## src/rtl/serial_link_arbiter_pkg.sv

```systemverilog
// -----------------------------------------------------------------------------
// serial_link_arbiter_pkg
// Shared definitions for the serial link arbiter and its round-robin picker:
//   - arb_state_e : FSM state encodings (ST_IDLE / ST_START / ST_BUSY / ST_DONE)
//   - DEF_WIDTH / DEF_FRAME_WORDS : default word width and frame length
//   - rr_wrap / rr_next : modulo helpers used for round-robin pointer arithmetic
// -----------------------------------------------------------------------------
package serial_link_arbiter_pkg;

    typedef enum logic [1:0] {
        ST_IDLE  = 2'd0,
        ST_START = 2'd1,
        ST_BUSY  = 2'd2,
        ST_DONE  = 2'd3
    } arb_state_e;

    localparam int DEF_WIDTH       = 8;
    localparam int DEF_FRAME_WORDS = 2;

    // Fold a value in [0, 2n) back into [0, n).
    function automatic int rr_wrap(input int v, input int n);
        return (v >= n) ? (v - n) : v;
    endfunction

    // Requester index that follows idx in round-robin order.
    function automatic int rr_next(input int idx, input int n);
        return rr_wrap(idx + 1, n);
    endfunction

endpackage

```

## src/rtl/serial_link_arbiter_rr_pick.sv

```systemverilog
// -----------------------------------------------------------------------------
// rr_pick
// Purely combinational round-robin picker: selects the first set request bit at
// or after rr_ptr, wrapping modulo N.
// Ports:
//   req        in  [N-1:0]   pending requests
//   rr_ptr     in  [PW-1:0]  highest-priority index for this pick
//   winner     out [N-1:0]   one-hot winner (all zero when req == 0)
//   winner_idx out [PW-1:0]  binary index of the winner (0 when req == 0)
//   any        out           at least one request pending
// -----------------------------------------------------------------------------
module rr_pick
    import serial_link_arbiter_pkg::*;
#(
    parameter int N  = 4,
    parameter int PW = $clog2(N)
) (
    input  logic [N-1:0]  req,
    input  logic [PW-1:0] rr_ptr,
    output logic [N-1:0]  winner,
    output logic [PW-1:0] winner_idx,
    output logic          any
);

    // Scan from rr_ptr upward; the first hit locks the result.
    always_comb begin
        int  j;
        logic found;
        j          = 0;
        found      = 1'b0;
        winner     = '0;
        winner_idx = '0;
        for (int k = 0; k < N; k++) begin
            j = rr_wrap(int'(rr_ptr) + k, N);
            if (!found && req[j]) begin
                found      = 1'b1;
                winner[j]  = 1'b1;
                winner_idx = PW'(j);
            end else begin
                found = found;
            end
        end
        any = found;
    end

endmodule

```

## src/rtl/serial_link_arbiter.sv

```systemverilog
// -----------------------------------------------------------------------------
// serial_link_arbiter
// Shares one serial frame transmitter between N_REQ requesters, one frame at a
// time, with round-robin fairness. Lives in the transmitter clock domain.
// Optional feature macro: SERIAL_ARB_TIMEOUT_EN (BUSY watchdog + timeout_err).
// Ports:
//   clock           in   transmitter clock, all state on posedge
//   reset           in   asynchronous, active-high
//   req             in   [N_REQ]  requester i has a frame pending
//   req_data        in   word k of requester i at [(i*FRAME_WORDS+k)*WIDTH +: WIDTH]
//   grant           out  [N_REQ]  one-hot requester being served
//   done            out  [N_REQ]  one-cycle pulse when the served frame is out
//   busy            out  high in every state except IDLE
//   link_start      out  one-cycle start pulse to the transmitter
//   link_word       out  [WIDTH]  word link_index of the granted requester
//   link_index      in   [IDX_W]  word the transmitter is currently sending
//   link_ready_next in   transmitter frame ends after this cycle
//   timeout_err     out  sticky watchdog flag (SERIAL_ARB_TIMEOUT_EN only)
// -----------------------------------------------------------------------------
module serial_link_arbiter
    import serial_link_arbiter_pkg::*;
#(
    parameter int N_REQ       = 4,
    parameter int WIDTH       = DEF_WIDTH,
    parameter int FRAME_WORDS = DEF_FRAME_WORDS,
    parameter int IDX_W       = (FRAME_WORDS > 1) ? $clog2(FRAME_WORDS) : 1
`ifdef SERIAL_ARB_TIMEOUT_EN
    ,
    parameter int TIMEOUT     = 64
`endif
) (
    input  logic                               clock,
    input  logic                               reset,
    input  logic [N_REQ-1:0]                   req,
    input  logic [N_REQ*FRAME_WORDS*WIDTH-1:0] req_data,
    output logic [N_REQ-1:0]                   grant,
    output logic [N_REQ-1:0]                   done,
    output logic                               busy,
    output logic                               link_start,
    output logic [WIDTH-1:0]                   link_word,
    input  logic [IDX_W-1:0]                   link_index,
    input  logic                               link_ready_next
`ifdef SERIAL_ARB_TIMEOUT_EN
    ,
    output logic                               timeout_err
`endif
);

    localparam int PTR_W = $clog2(N_REQ);

    arb_state_e       state_q, state_d;
    logic [N_REQ-1:0] grant_q, grant_d;
    logic [PTR_W-1:0] gidx_q, gidx_d;
    logic [N_REQ-1:0] done_q, done_d;
    logic [PTR_W-1:0] rr_ptr_q, rr_ptr_d;
    logic             busy_q, busy_d;
    logic             link_start_q, link_start_d;
    logic             wd_expire_s;

    logic [N_REQ-1:0] pick_winner_s;
    logic [PTR_W-1:0] pick_idx_s;
    logic             pick_any_s;

    rr_pick #(
        .N  (N_REQ),
        .PW (PTR_W)
    ) u_rr_pick (
        .req        (req),
        .rr_ptr     (rr_ptr_q),
        .winner     (pick_winner_s),
        .winner_idx (pick_idx_s),
        .any        (pick_any_s)
    );

`ifdef SERIAL_ARB_TIMEOUT_EN
    localparam int CNT_W = $clog2(TIMEOUT + 1);

    logic [CNT_W-1:0] wd_cnt_q, wd_cnt_d;
    logic             timeout_err_q, timeout_err_d;

    // Watchdog: count BUSY cycles; expiry only matters if the frame has not ended.
    always_comb begin
        wd_cnt_d      = '0;
        wd_expire_s   = 1'b0;
        timeout_err_d = timeout_err_q;
        if (state_q == ST_BUSY) begin
            wd_cnt_d    = wd_cnt_q + CNT_W'(1);
            wd_expire_s = !link_ready_next && (wd_cnt_q == CNT_W'(TIMEOUT - 1));
        end else begin
            wd_cnt_d    = '0;
            wd_expire_s = 1'b0;
        end
        if (wd_expire_s) begin
            timeout_err_d = 1'b1;
        end else begin
            timeout_err_d = timeout_err_q;
        end
    end

    // Watchdog registers; the error flag is sticky until reset.
    always_ff @(posedge clock or posedge reset) begin
        if (reset) begin
            wd_cnt_q      <= '0;
            timeout_err_q <= 1'b0;
        end else begin
            wd_cnt_q      <= wd_cnt_d;
            timeout_err_q <= timeout_err_d;
        end
    end

    assign timeout_err = timeout_err_q;
`else
    assign wd_expire_s = 1'b0;
`endif

    // Next-state logic. grant, done, busy and link_start are all computed one
    // cycle ahead so the outputs come straight from flops.
    always_comb begin
        state_d  = state_q;
        grant_d  = grant_q;
        gidx_d   = gidx_q;
        done_d   = '0;
        rr_ptr_d = rr_ptr_q;
        case (state_q)
            ST_IDLE: begin
                if (pick_any_s) begin
                    state_d = ST_START;
                    grant_d = pick_winner_s;
                    gidx_d  = pick_idx_s;
                end else begin
                    state_d = ST_IDLE;
                end
            end
            ST_START: begin
                state_d = ST_BUSY;
            end
            ST_BUSY: begin
                // Leaving BUSY releases the grant and moves priority past the winner.
                if (link_ready_next || wd_expire_s) begin
                    state_d  = ST_DONE;
                    grant_d  = '0;
                    done_d   = grant_q;
                    rr_ptr_d = PTR_W'(rr_next(int'(gidx_q), N_REQ));
                end else begin
                    state_d = ST_BUSY;
                end
            end
            ST_DONE: begin
                // Requests are not looked at here; arbitration resumes in IDLE.
                state_d = ST_IDLE;
            end
            default: begin
                state_d = ST_IDLE;
                grant_d = '0;
            end
        endcase
        busy_d       = (state_d != ST_IDLE);
        link_start_d = (state_d == ST_START);
    end

    // State and output registers.
    always_ff @(posedge clock or posedge reset) begin
        if (reset) begin
            state_q      <= ST_IDLE;
            grant_q      <= '0;
            gidx_q       <= '0;
            done_q       <= '0;
            rr_ptr_q     <= '0;
            busy_q       <= 1'b0;
            link_start_q <= 1'b0;
        end else begin
            state_q      <= state_d;
            grant_q      <= grant_d;
            gidx_q       <= gidx_d;
            done_q       <= done_d;
            rr_ptr_q     <= rr_ptr_d;
            busy_q       <= busy_d;
            link_start_q <= link_start_d;
        end
    end

    // Word mux follows the transmitter index combinationally; out-of-range
    // indices and the ungranted case both yield zero.
    always_comb begin
        link_word = '0;
        if ((grant_q != '0) && (int'(link_index) < FRAME_WORDS)) begin
            link_word = req_data[(int'(gidx_q) * FRAME_WORDS + int'(link_index)) * WIDTH +: WIDTH];
        end else begin
            link_word = '0;
        end
    end

    assign grant      = grant_q;
    assign done       = done_q;
    assign busy       = busy_q;
    assign link_start = link_start_q;

endmodule

```

## config.mk

```make
export PLATFORM = asap7
export DESIGN_NAME = serial_link_arbiter
export DESIGN_NICKNAME = d
export VERILOG_FILES = /design/src/rtl/serial_link_arbiter_pkg.sv /design/src/rtl/serial_link_arbiter_rr_pick.sv /design/src/rtl/serial_link_arbiter.sv
export SDC_FILE = /design/constraint.sdc
export NUM_CORES = 1
export LEC_CHECK = 0
export BUFFER_PORTS_ARGS = -buffer_cell BUFx2_ASAP7_75t_R
export CORE_MARGIN = 1
export CORE_UTILIZATION = 30
export CORNER = TC
export DETAILED_ROUTE_END_ITERATION = 16
export PLACE_DENSITY = 0.58
export SYNTH_ARGS = -nofsm -noshare
export SYNTH_HDL_FRONTEND = slang
export SYNTH_SLANG_ARGS = --single-unit
```

## constraint.sdc

```tcl
# times in ps, capacitances in fF
create_clock -name clock -period 280 [get_ports clock]
set_clock_uncertainty 5 [all_clocks]
set_input_delay 0 -clock clock [delete_from_list [all_inputs] [get_ports clock]]
set_output_delay 0 -clock clock [all_outputs]
set_load 1 [all_outputs]
```

# Word level (Yosys, flattened, before mapping)
# Index checks and enable logic that the tools add are counted.
totals:
  ff_bits: 16
  input_bits: 72
  output_inout_bits: 18
  wordCells: 103
op_classes:
  bitwise: 3
  reduce_logical: 17
  n_lt_le_gt_ge: 13
  muxes: 46
  eq_ne: 6
  shift: 1
  n_addsub: 10
op_table:
  columns: ["operator", "n"]
  rows:
  - ["$ge A32 B1 Y1 const B", 4]
  - ["$lt A32 B4 Y1 const B", 4]
  - ["$mux W32", 4]
  - ["$ge A32 B4 Y1 const B", 3]
  - ["$sub A32 B4 Y32 const B", 3]
  - ["$shiftx A64 B8 Y8", 1]
  - ["$mux W4", 8]
  - ["$mux W1", 18]
  - ["$or A4 B4 Y4", 3]
  - ["$mux W2", 5]
  - ["$bmux W1 S2", 4]
  - ["$demux W1 S2", 4]
  - ["$mux W8", 1]
  - ["$pmux W2 S4", 1]
  - ["$pmux W4 S2", 1]
  - ["$logic_and A1 B1 Y1", 7]
  - ["$add A2 B1 Y3 const B", 2]
  - ["$add A2 B2 Y3 const B", 2]
  - ["$add A3 B1 Y4", 1]
  - ["$eq A2 B1 Y1 const B", 2]
  - ["$eq A2 B2 Y1 const B", 2]
  - ["$ne A2 B2 Y1 const B", 2]
  - ["$reduce_and A2 Y1", 2]
  - ["$reduce_bool A2 Y1", 2]
  - ["other kinds (8)", 10]

# Logic depth before layout (Yosys ltp)
logic_depth:
  depth_word: 18
  mapped_depth: 6
  ltp_nobuf: 5

# Hierarchy
# From an unflattened synthesis, not the netlist that was laid out.
hier_totals:
  hier_cells: 192
  area_unflattened_um2: 23.080
by_module_without_submodules:
  columns: ["module", "seq_area_each_um2", "cells_per_inst", "area_each_um2", "instances"]
  rows:
  - ["serial_link_arbiter", 6.065, 163, 19.843, 1]
  - ["rr_pick", 0.000, 29, 3.237, 1]

# Worst setup path before layout
# OpenSTA, ideal clock, no wires.
synth_timing:
  path_kind: "register -> register"
  startpoint: "register state_q[0]"
  endpoint: "register rr_ptr_q[0]"
  path_stages_with_launch: 7
  setup_slack_ps: 63.1
  synth_period_minus_slack_ps: 216.9
  path_buffers: 2
  required_ps: 256.1
  arrival_ps: 193.0
  setup_ps: 18.9
  path_cell_list: "DFFASRHQNx1 -> BUFx2 -> INVx1 -> OR3x1 -> BUFx2 -> NAND2x1 -> OA21x2"
synth_via:
  elab_chain_cells: 2
synth_lines:
  columns: ["item", "line_no", "text"]
  rows:
  - ["start, declared", "serial_link_arbiter.sv:51", "arb_state_e state_q, state_d;"]
  - ["start signal, assigned", "serial_link_arbiter.sv:172", "state_q <= state_d;"]
  - ["$eq A2 B2 Y1", "serial_link_arbiter.sv:124", "case (state_q)"]
  - ["$reduce_and A2 Y1 (no line)", null, null]
  - ["end signal, assigned", "serial_link_arbiter.sv:176", "rr_ptr_q <= rr_ptr_d;"]
  - ["end, declared", "serial_link_arbiter.sv:55", "logic [PTR_W-1:0] rr_ptr_q, rr_ptr_d;"]
# Every way passes these cells.
# A chain may end at the register's enable or synchronous reset.

# Final worst setup path
layout_timing:
  startpoint: "register gidx_q[0]"
  endpoint: "output port link_word[1]"
layout_via:
  elab_chain_cells: 3
layout_lines:
  columns: ["item", "line_no", "text"]
  rows:
  - ["start, declared", "serial_link_arbiter.sv:53", "logic [PTR_W-1:0] gidx_q, gidx_d;"]
  - ["start signal, assigned", "serial_link_arbiter.sv:174", "gidx_q <= gidx_d;"]
  - ["$add A3 B1 Y4", "serial_link_arbiter.sv:187", "link_word = req_data[(int'(gidx_q) * FRAME_WORDS + int'(link_index)) * WIDTH +: WIDTH];"]
  - ["$shiftx A64 B8 Y8", "serial_link_arbiter.sv:187", null]
  - ["$mux W8", "serial_link_arbiter.sv:186", "if ((grant_q != '0) && (int'(link_index) < FRAME_WORDS)) begin"]
  - ["end, declared", "serial_link_arbiter.sv:40", "output logic [WIDTH-1:0] link_word,"]
# Every way passes these cells.

==> flow_summary_export.csv <==
group,metric,value,unit
floorplanning,die_w,10.7,µm
setup_path,crit_required,275,ps
global_route,overflow,0,
clock_tree,clock_latency,43,ps
setup_path,crit_path_end_kind,"primary output",
synthesis,netlist_instances,196,
clock_tree,numCtsBuffers,3,
synthesis,ys_seq_area_frac,0.265,
synthesis,synth-xor-area-share,0.00700,
layout,fin_nets,374,
layout,final_core_util,0.429,
timing,finalSetupTns,0,ps
synthesis,synth_comb_area_leader,"compound AO/OA/AOI/OAI gates",
synthesis,synth-seq-cells,16,
power,peakVddDrop,2790,µV
clock_tree,clk_path_buf_depth,2,
routing,antenna_left,0,
clock_tree,clk_pin_slew_worst_paths,28,ps
flow_run,maxCapViolCount,0,
clock_tree,cts_tree,"built",
layout,num_antenna_cells,0,
global_route,grt_pass1_vias,2266,
routing,wl_m3,246,µm
layout,area_growth,40.7,%
synthesis,yosys.area_share.simple,0.249,
synthesis,synthAdderAreaFrac,0,
routing,wl_m4,45,µm
clock_tree,cts_setup_buffers,0,
synthesis,synthTopCellsByArea,"DFFASRHQNx1 26%, AO21x1 11%, AND2x2 10%",
power,total_leakage_power,22.9,nW
routing,drt_iter0_drc,38,
synthesis,avgSynthCellArea,0.117,µm²
timing,tightest_slew,130,ps
place,io_buffers,89,
routing,drtPass1Iterations,2,
timing,slew_headroom,0.593,
layout,layout-drive-gt1-share,0.535,
timing,setup_viol,0,
place,place_hpwl,491,µm
timing,fin_crit_sh,0.951,
clock_tree,clock-root-buffer,"BUFx2",
synthesis,yosysMostFrequentCell,"AO21x1",
floorplanning,die_area,115,µm²
synthesis,synth_top_area_share,0.265,
synthesis,yosysWarnings,1,
global_route,track_usage,0.0621,
floorplanning,fp.dieH,10.7,µm
clock_tree,htree_levels,1,
setup_path,crit_type,"register to primary output",
routing,via_per_inst,5.92,
min_path,hold_path_class,"primary input to register",
timing,finalHoldViolCount,0,
floorplanning,initial_core_util,0.305,
synthesis,ys.flop_type,"DFFASRHQNx1",
synthesis,synthTopCellsByCount,"30 x AO21x1, 27 x AND2x2, 23 x INVx1, 16 x DFFASRHQNx1",
routing,drc,0,
synthesis,synth_top_area_cell,"DFFASRHQNx1",
timing,rsz0062_at_grt,"false",
setup_path,worst_setup_path_start_kind,"register",
setup_path,crit_arrival,261,ps
outcome,status,"complete, no violations",
routing,wl,578,µm
timing,final_max_slew_viol_count,0,
routing,avgRoutedWirePerCell,1.58,µm
routing,vias,2160,
synthesis,async_reset_ff_frac,1.00,
global_route,grt_max_degree,33,
power,power_density,15300,nW/µm²
floorplanning,core_area,75.1,µm²
setup_path,cp_max_fo,10,
clock_tree,cts_sinks,16,
synthesis,ys_types,28,
timing,period_minus_slack,266,ps
synthesis,netlist_area,22.9,µm²
timing,max_freq,3760,MHz
floorplanning,io_pins,90,
place,place.gp.congestion,0.521,
floorplanning,rows,32,
synthesis,synth-compound-area-share,0.389,
routing,m2Wirelength,197,µm
global_route,grt_pass1_wl,930,µm
## metal layers
layer	track usage	part of all wire	vias to the layer above
M1	-	-	874
M2	0.126	0.34	1086
M3	0.117	0.43	125
M4	0.0151	0.078	73
M5	0.0492	0.15	2
M6	0	0	0
M7	0	0	-
## power by group
group          switching, mW  internal [mW]
combinational          0.149          0.173
clock                 0.0206         0.0229
sequential            0.0347         0.0941
## per-stage QoR
stage | cells | hold WS (ps) | cell area [µm²] | total power, mW | setup WS (ps)
floorplan | 211 | 6.33 | 23.6 | 0.367 | 63.1
global placement | 357 | 29.4 | 31.6 | 0.455 | 48.9
detailed placement | 357 | 29.6 | 31.6 | 0.456 | 47.8
CTS | 365 | 0.530 | 32.2 | 0.499 | 13.6
global route | 365 | 1.23 | 32.2 | 0.521 | 1.47
finish | 365 | 0.413 | 32.2 | 0.495 | 13.8
## sequential cells by signal, indices dropped and copies added (netlist names)
name and flops:
rr_ptr_q 2, gidx_q 2, busy 1, link_start 1, done 4, grant 4
state_q 2
## what timing repair did
| action | in CTS | in global routing |
|---|---|---|
| endpoints found under the setup margin | 0 | 0 |
| endpoints found under the hold margin | 18 | 0 |
| hold buffers | 4 | 0 |
| gates resized for setup | 0 | 0 |
## worst max-delay path, stage by stage (launching register included)
cell and delay [ps]:
DFFASRHQNx1 92, NOR2x1 45, AO22x1 38, OA21x2 24, BUFx2 19
## cells by family (layout without fill, tap and decap cells)
| logic type | after synthesis | in the layout |
|---|---|---|
| AO/OA/AOI/OAI | 80 | 80 |
| AND/OR/NAND/NOR | 61 | 61 |
| buffers and inverters | 37 | 127 |
| flip-flops | 16 | 16 |
| other | 1 | 16 |
| XOR/XNOR | 1 | 1 |
## final cells by class
class	count	area (µm²)
clock buffers	4	0.394
fillers	440	42.9
inverters	24	1.08
multi-input cells	142	14.8
flip-flops and latches	16	6.07
well taps	64	1.87
tie cells	16	0.700
repair buffers	99	7.36
## path summary, 6_finish.rpt
kind | start | cells past startpoint | slack (ps) | end
setup / recovery | gidx_q[0] | 4 | 14 | link_word[1]
hold / removal | req[3] | 3 | 0.4 | grant[3]
setup reg to reg | state_q[1] | 3 | 42 | rr_ptr_q[0]
hold reg to reg | grant[2] | 1 | 54 | done[2]
max in group asynchronous | reset | 4 | 231 | gidx_q[1]
min in group asynchronous | reset | 4 | 10 | busy
## cell usage in the layout, fill, tap and decap left out, drive strengths merged, types with 2 or more instances in the layout
master	instances
AND2	27
AO21	31
AO22	10
AO221	4
AO32	4
AOI211	4
BUF	103
DFFASRHQN	16
INV	24
NAND2	4
NOR2	10
OA21	6
OA211	7
OAI21	11
OAI22	2
OR2	13
OR4	2
TIEHI	16
Power figures use the tool's default switching activity.
